--- src/rtl/acc_frame_fifo.sv ---
`default_nettype none
// ============================================================================
//  Module   : acc_frame_fifo
//  Brief    : Synchronous FIFO buffering completed accumulator frame sums.
//             A push into a full FIFO with no simultaneous pop is dropped.
//             Every drop sets a sticky overflow flag and bumps a saturating
//             8-bit drop counter.
//             The head entry is shown on out_data, which is forced to zero
//             while the FIFO is empty.
//  Options  : ACC_FRAME_AVG_EN - when defined, each entry is stored as
//             in_sum >> 3 (mean of an 8-sample frame), zero-extended.
//  Revision : 1.0 - initial release
// ============================================================================
module acc_frame_fifo #(
    parameter int DEPTH = 4,
    parameter int DW    = 13
) (
    input  logic                     clk,
    input  logic                     reset,
    input  logic                     in_valid,
    input  logic [DW-1:0]            in_sum,
    input  logic                     out_ready,
    output logic                     out_valid,
    output logic [DW-1:0]            out_data,
    output logic [$clog2(DEPTH):0]   count,
    output logic                     full,
    output logic                     empty,
    output logic                     overflow,
    output logic [7:0]               drop_cnt
);

    // Pointer width; occupancy needs one extra bit to represent DEPTH itself.
    localparam int AW = $clog2(DEPTH);
    localparam int CW = AW + 1;

    localparam logic [CW-1:0] c_FULL_COUNT = CW'(DEPTH);
    localparam logic [7:0]    c_DROP_MAX   = 8'hFF;

    logic [DW-1:0] r_mem [DEPTH];
    logic [AW-1:0] r_wr_ptr;
    logic [AW-1:0] r_rd_ptr;
    logic [CW-1:0] r_count;
    logic          r_overflow;
    logic [7:0]    r_drop_cnt;

    logic          w_full;
    logic          w_empty;
    logic          w_push;
    logic          w_pop;
    logic          w_drop;
    logic [DW-1:0] w_wdata;

    // Entry transform: either the raw frame sum or its 8-sample average.
`ifdef ACC_FRAME_AVG_EN
    assign w_wdata = in_sum >> 3;
    // The three discarded LSBs are intentionally unused in this build.
    logic w_unused_lsbs;
    assign w_unused_lsbs = &{1'b0, in_sum[2:0]};
`else
    assign w_wdata = in_sum;
`endif

    // Status decoded from occupancy.
    assign w_full  = (r_count == c_FULL_COUNT);
    assign w_empty = (r_count == '0);

    // Handshakes. A pop frees a slot, so a push is accepted even when full
    // if the head leaves in the same cycle. Otherwise a full FIFO drops.
    assign w_pop  = !w_empty && out_ready;
    assign w_push = in_valid && (!w_full || w_pop);
    assign w_drop = in_valid && w_full && !w_pop;

    // Storage array: no reset needed, stale contents are masked by empty.
    always_ff @(posedge clk) begin
        if (!reset && w_push) begin
            r_mem[r_wr_ptr] <= w_wdata;
        end
    end

    // Pointers wrap naturally because DEPTH is a power of two.
    always_ff @(posedge clk) begin
        if (reset) begin
            r_wr_ptr <= '0;
            r_rd_ptr <= '0;
        end else begin
            if (w_push) begin
                r_wr_ptr <= r_wr_ptr + AW'(1);
            end
            if (w_pop) begin
                r_rd_ptr <= r_rd_ptr + AW'(1);
            end
        end
    end

    // Occupancy: a simultaneous push and pop leaves the count unchanged.
    always_ff @(posedge clk) begin
        if (reset) begin
            r_count <= '0;
        end else begin
            case ({w_push, w_pop})
                2'b10:   r_count <= r_count + CW'(1);
                2'b01:   r_count <= r_count - CW'(1);
                default: r_count <= r_count;
            endcase
        end
    end

    // Drop bookkeeping: sticky flag plus an 8-bit counter that saturates.
    always_ff @(posedge clk) begin
        if (reset) begin
            r_overflow <= 1'b0;
            r_drop_cnt <= '0;
        end else if (w_drop) begin
            r_overflow <= 1'b1;
            if (r_drop_cnt != c_DROP_MAX) begin
                r_drop_cnt <= r_drop_cnt + 8'd1;
            end
        end
    end

    // Output view. The head is read from storage only, never from in_sum,
    // so there is no same-cycle bypass. It is held while out_ready is low.
    assign out_valid = !w_empty;
    assign out_data  = w_empty ? '0 : r_mem[r_rd_ptr];
    assign count     = r_count;
    assign full      = w_full;
    assign empty     = w_empty;
    assign overflow  = r_overflow;
    assign drop_cnt  = r_drop_cnt;

endmodule
`default_nettype wire

--- config.mk ---
export PLATFORM = asap7
export DESIGN_NAME = acc_frame_fifo
export DESIGN_NICKNAME = d
export VERILOG_FILES = /design/src/rtl/acc_frame_fifo.sv
export SDC_FILE = /design/constraint.sdc
export NUM_CORES = 1
export LEC_CHECK = 0
export BUFFER_PORTS_ARGS = -buffer_cell BUFx2_ASAP7_75t_R
export CORE_MARGIN = 2
export CORE_UTILIZATION = 41
export CORNER = TC
export DETAILED_ROUTE_END_ITERATION = 6
export SETUP_SLACK_MARGIN = 10.0
export SYNTH_ARGS = -nofsm -noshare
export SYNTH_HDL_FRONTEND = slang
export SYNTH_SLANG_ARGS = --single-unit
--- constraint.sdc ---
# times in ps, capacitances in fF
create_clock -name clk -period 330 [get_ports clk]
set_clock_uncertainty 10 [all_clocks]
set_input_delay 49.5 -clock clk [delete_from_list [all_inputs] [get_ports clk]]
set_output_delay 49.5 -clock clk [all_outputs]
set_load 10 [all_outputs]
==> results.yml, run 1 <==
sta:
  whs_ps: 10.7
  tightest_slew_ps: 131
  final.min_clock_period_ps: 332
  finalSetupViolations: 2
  hold_violations: 0
  rsz0062_at_grt: "yes"
  max_freq_ghz: 3.01
  slew_headroom: 0.589
  fin_ws_ps: -1.77
  finalCritPeriodShare: 1.01
  maxSlewViolCount: 0
routing:
  firstDrtPassIters: 2
  drc: 0
  wirelength_um: 1160
  post_drt_wl_per_cell_um: 2.11
  drt-initial-drc-count: 104
  vias: 3812
  via_per_inst: 6.93
  ant_nets: 0
clocking:
  cts_tree: "done"
  cts_inserted_buffers: 9
  clock-sinks: 70
  clk_pin_slew_worst_paths_ps: 23
  clk_latency_ps: 64
  ctsHtreeMaxLevel: 3
  cts-root-buf: "BUFx4"
  clock_path_buffers: 2
synthesis:
  synth.top_cell.area_share: 0.394
  yosysTopAreaCell: "DFFHQNx1"
  seq_area_frac_synth: 0.394
  syn-num-nets: 440
  ys_types: 31
  avgSynthCellArea_sq_um: 0.122
  async_reset_ff_frac: 0
  synthFlopType: "DFFHQNx1"
  ys_warn_count: 1
  synth_cells: 423
  syn_area_sq_um: 51.8
  ys_ff_latch: 70
  netlist_top_cells_area: "DFFHQNx1 (39%), AO21x2 (7.3%), OA211x2 (6.5%), INVx1 (5.9%), AND3x1 (5.7%)"
hold_path:
  hold_path_class: "primary input to register"
  worstHoldPathCells: 3
status:
  outcome: "complete, but fails checks"
  violations: "setup timing"
worst_setup_path:
  worstPathArrival_ps: 272
  reg2reg_depth: 6
  end_kind: "output port"
  critPathMaxFanout: 7
  critPathLaunchType: "register"
  required_ps: 271
  crit_type: "register to output port"
  ff2ff_setup_slack_ps: 36
job:
  drv_cap: 0
global_routing:
  first_global_vias: 3494
  m2_usage: 0.140
  grtUsagem3: 0.120
  m4_usage: 0.0244
  grt_usage: 0.0621
  grt_busiest_layer: "M2"
  grt_pass1_wl_um: 1810
  grt_max_degree: 37
  grt-ovfl-total: 0
die:
  io_pins: 45
  die_h_um: 15.2
  die_w_um: 15.2
  core_sq_um: 124
  core.rowCount: 41
  start_util: 0.419
  die-area_sq_um: 232
layout:
  final_cell_mix: "INVx1 (69), DFFHQNx1 (68), AO21x2 (37), AND3x1 (34), BUFx2 (31)"
  syn2layout_area_growth_pct: 16.5
  drive_above_1_share: 0.402
  final_common_cell: "INVx1"
  num_antenna_cells: 0
  nFillCells: 671
  nets: 480
placed_design:
  routabilityCongestion: 0.535
  dpl.hpwl_um: 738
  portBuffers: 44
  preCtsSetupSlack_ps: 31.5
power:
  max-vdd-ir-drop_mv: 6.50
  power.leakage_nw: 59.9
  pwr_density_cell_nw_per_um2: 12400
  finalPower_mw: 0.751
-- through the flow --
stage,util,instance area [sq um],setup TNS [ps],cells
after global routing,0.488,60.3,-107,550
after detailed placement,0.445,55.0,0,524
final,0.488,60.3,-2.36,550
after global placement,0.445,55.0,0,524
after floorplan,-,51.8,0,423
after CTS,0.485,60.0,-15.7,550
-- synth_stat cells (all sizes together), types with 6 or more instances --
cell type and count:
INV 72, DFFHQN 70, AO21 59, AND3 35, BUF 35, NAND2 32, OA211 29, AND4 28
OA21 18, NOR2 8, OR3 8, OR4 6
-- state kept, by name, summed over array words and instances, names as in the netlist, named ones only --
| name | flops |
|---|---|
| r_rd_ptr | 2 |
| r_wr_ptr | 2 |
| r_mem | 52 |
| count | 3 |
| overflow | 1 |
| drop_cnt | 8 |
-- kinds of logic (layout without fill, tap and decap cells) --
logic type | after synthesis | after routing | share of synthesized area
AND/OR/NAND/NOR | 132 | 132 | 0.249
AO/OA/AOI/OAI | 112 | 112 | 0.224
buffers and inverters | 107 | 152 | 0.126
flip-flops | 70 | 70 | 0.394
XOR/XNOR | 2 | 2 | 0.00619
-- layout make-up --
cell class | count | area, sq um | share of cell area
tap | 82 | 2.39 | 0.0396
sequential | 70 | 20.4 | 0.339
clock inverter | 3 | 0.219 | 0.00362
multi-input combinational | 246 | 25.3 | 0.419
clock buffer | 13 | 1.97 | 0.0326
inverter | 72 | 3.25 | 0.0539
timing repair buffer | 64 | 6.81 | 0.113
-- repair_timing --
item,CTS,global route
setup buffers,5,0
hold endpoints to repair,3,0
pin swaps,4,4
resized for setup,54,9
endpoints found under the setup margin,15,15
hold buffers,1,0
cloned,4,0
-- power breakdown --
part	switching [mW]	internal [mW]
clock network	0.0949	0.120
logic	0.0875	0.0955
registers	0.0245	0.328
total	0.207	0.544
-- metal layers --
layer  routed length, um  vias to the layer above
M1                     -                     1515
M2                   482                     2078
M3                   554                      189
M4                    91                       30
M5                    32                        0
M6                     0                        0
M7                     0                        -
-- worst max-delay path, stage by stage (launching register included) --
cell and delay, ps:
DFFHQNx2 59, BUFx6f 26, BUFx16f 24, NAND2x1 9, OA211x2 35, OA21x2 27, BUFx6f 23
-- path summary, 6_finish.rpt --
| check | from | endpoint |
|---|---|---|
| worst max-delay path | register | out_data[3] |
| worst min-delay path | in_sum[4] | r_mem[0][4] |
| worst max register to register | count[1] | r_mem[3][9] |
| worst min register to register | r_mem[3][1] | r_mem[3][1] |
(Power assumes the default switching activity.)
==> inputs of run 2 (changes only) <==
==> constraint.sdc (replaced) <==
# times in ps, capacitances in fF
create_clock -name clk -period 330 [get_ports clk]
set_clock_uncertainty 10 [all_clocks]
set_input_delay 33 -clock clk [delete_from_list [all_inputs] [get_ports clk]]
set_output_delay 33 -clock clk [all_outputs]
set_load 10 [all_outputs]
==> results.yml, run 2 (synthesized netlist as in run 1, its figures left out) <==
status:
  outcome: "completed"
die:
  io_pins: 45
  core.rowCount: 41
  die_h_um: 15.2
  die-area_sq_um: 232
  core_sq_um: 124
  start_util: 0.419
  die_w_um: 15.2
sta:
  finalSetupViolations: 0
  max_freq_ghz: 3.18
  tightest_slew_ps: 135
  final.min_clock_period_ps: 314
  tns_ps: 0
  finalCritPeriodShare: 0.953
  rsz0062_at_grt: "yes"
  maxSlewViolCount: 0
  fin_ws_ps: 15.6
  hold_violations: 0
  slew_headroom: 0.579
global_routing:
  first_global_vias: 3425
  grt_pass1_wl_um: 1710
  grt_usage: 0.0574
  grt_max_degree: 32
  grt-ovfl-total: 0
hold_path:
  hold_path_class: "primary input to register"
placed_design:
  dpl.hpwl_um: 731
  preCtsSetupSlack_ps: 45.9
  portBuffers: 44
  routabilityCongestion: 0.542
layout:
  num_antenna_cells: 0
  fin_util: 0.491
  multi_input_area_sq_um: 25.0
  final_cell_mix: "INVx1 (69), DFFHQNx1 (69), BUFx2 (46), AO21x2 (37), AND3x1 (34)"
  drive_above_1_share: 0.406
  largest_reg_flops: 52
  regArea_sq_um: 20.4
  nets: 495
  regMostFlops: "r_mem"
  nFillCells: 651
  syn2layout_area_growth_pct: 17.4
worst_setup_path:
  critPathMaxFanout: 8
  worstPathArrival_ps: 271
  end_kind: "output port"
  crit_type: "register to output port"
  required_ps: 287
  critPathLaunchType: "register"
routing:
  drc: 0
  ant_nets: 0
  via_per_inst: 6.72
  drt-initial-drc-count: 32
  wl_m3_um: 533
  wl_m4_um: 78
  m2_length_um: 457
  vias: 3798
  post_drt_wl_per_cell_um: 1.95
  wirelength_um: 1100
  firstDrtPassIters: 3
clocking:
  ctsHtreeMaxLevel: 3
  clk_pin_slew_worst_paths_ps: 24
  clock_path_buffers: 2
  cts_tree: "done"
  clk_latency_ps: 64
  clock-sinks: 70
  cts-root-buf: "BUFx4"
  cts_inserted_buffers: 9
job:
  drv_cap: 0
power:
  finalPower_mw: 0.744
  max-vdd-ir-drop_mv: 5.99
  power.leakage_nw: 59.5
  pwr_density_cell_nw_per_um2: 12200
run 2: cell count changes in the layout (fill, tap and decap cells not counted), moves of 2 or more:
cell	change
NAND2x2	-7
BUFx2	+15
BUFx3	-2
INVx5	+2
BUFx4f	+5
NAND2x1	+7
INVx3	-2
run 2: worst paths after layout:
kind / from / endpoint / slack [ps] / depth (start not counted)
setup / recovery: register / out_data[8] / 16 / 6
hold / removal: reset / drop_cnt[2] / 8 / 4
setup reg to reg: count[0] / r_mem[3][4] / 32 / 6
hold reg to reg: drop_cnt[7] / drop_cnt[7] / 54 / 1
run 2: power breakdown:
| part | internal, mW | switching [mW] | total, mW |
|---|---|---|---|
| logic | 0.0942 | 0.0878 | 0.182 |
| registers | 0.328 | 0.0223 | 0.350 |
| clock network | 0.111 | 0.100 | 0.212 |
run 2: final cells by class:
cell class                      count  area share
Clock buffer                       12      0.0290
Clock inverter                      4     0.00648
Inverter                           72      0.0535
Multi-Input combinational cell    246       0.411
Sequential cell                    70       0.336
Tap cell                           82      0.0393
Timing Repair Buffer               79       0.125
run 2: timing repair:
item,CTS,global route
pin swaps,0,1
setup buffers,5,0
setup endpoints to repair,15,14
endpoints found under the hold margin,57,0
resized for setup,23,25
hold buffers,15,0
cloned,2,1
run 2: routing by layer:
metal  global-route usage  share of wire
M7                      0              0
M6                      0              0
M5                 0.0194          0.027
M4                 0.0190          0.071
M3                  0.114           0.48
M2                  0.127           0.42
run 2: per-stage QoR:
stage / instances / instance area, sq um / hold slack [ps]
4_1_cts: 564 / 60.0 / 6.97
2_1_floorplan: 423 / 51.8 / 38.3
3_3_place_gp: 526 / 55.3 / 50.3
3_5_place_dp: 526 / 55.3 / 50.8
6_report: 565 / 60.8 / 8.23
5_1_grt: 565 / 60.8 / 7.48
run 2: critical path, stage by stage (launching register included):
cell and delay [ps]:
DFFHQNx2 64, BUFx6f 23, BUFx6f 20, NAND2x1 9, OA211x2 35, OA21x2 25, BUFx4f 25
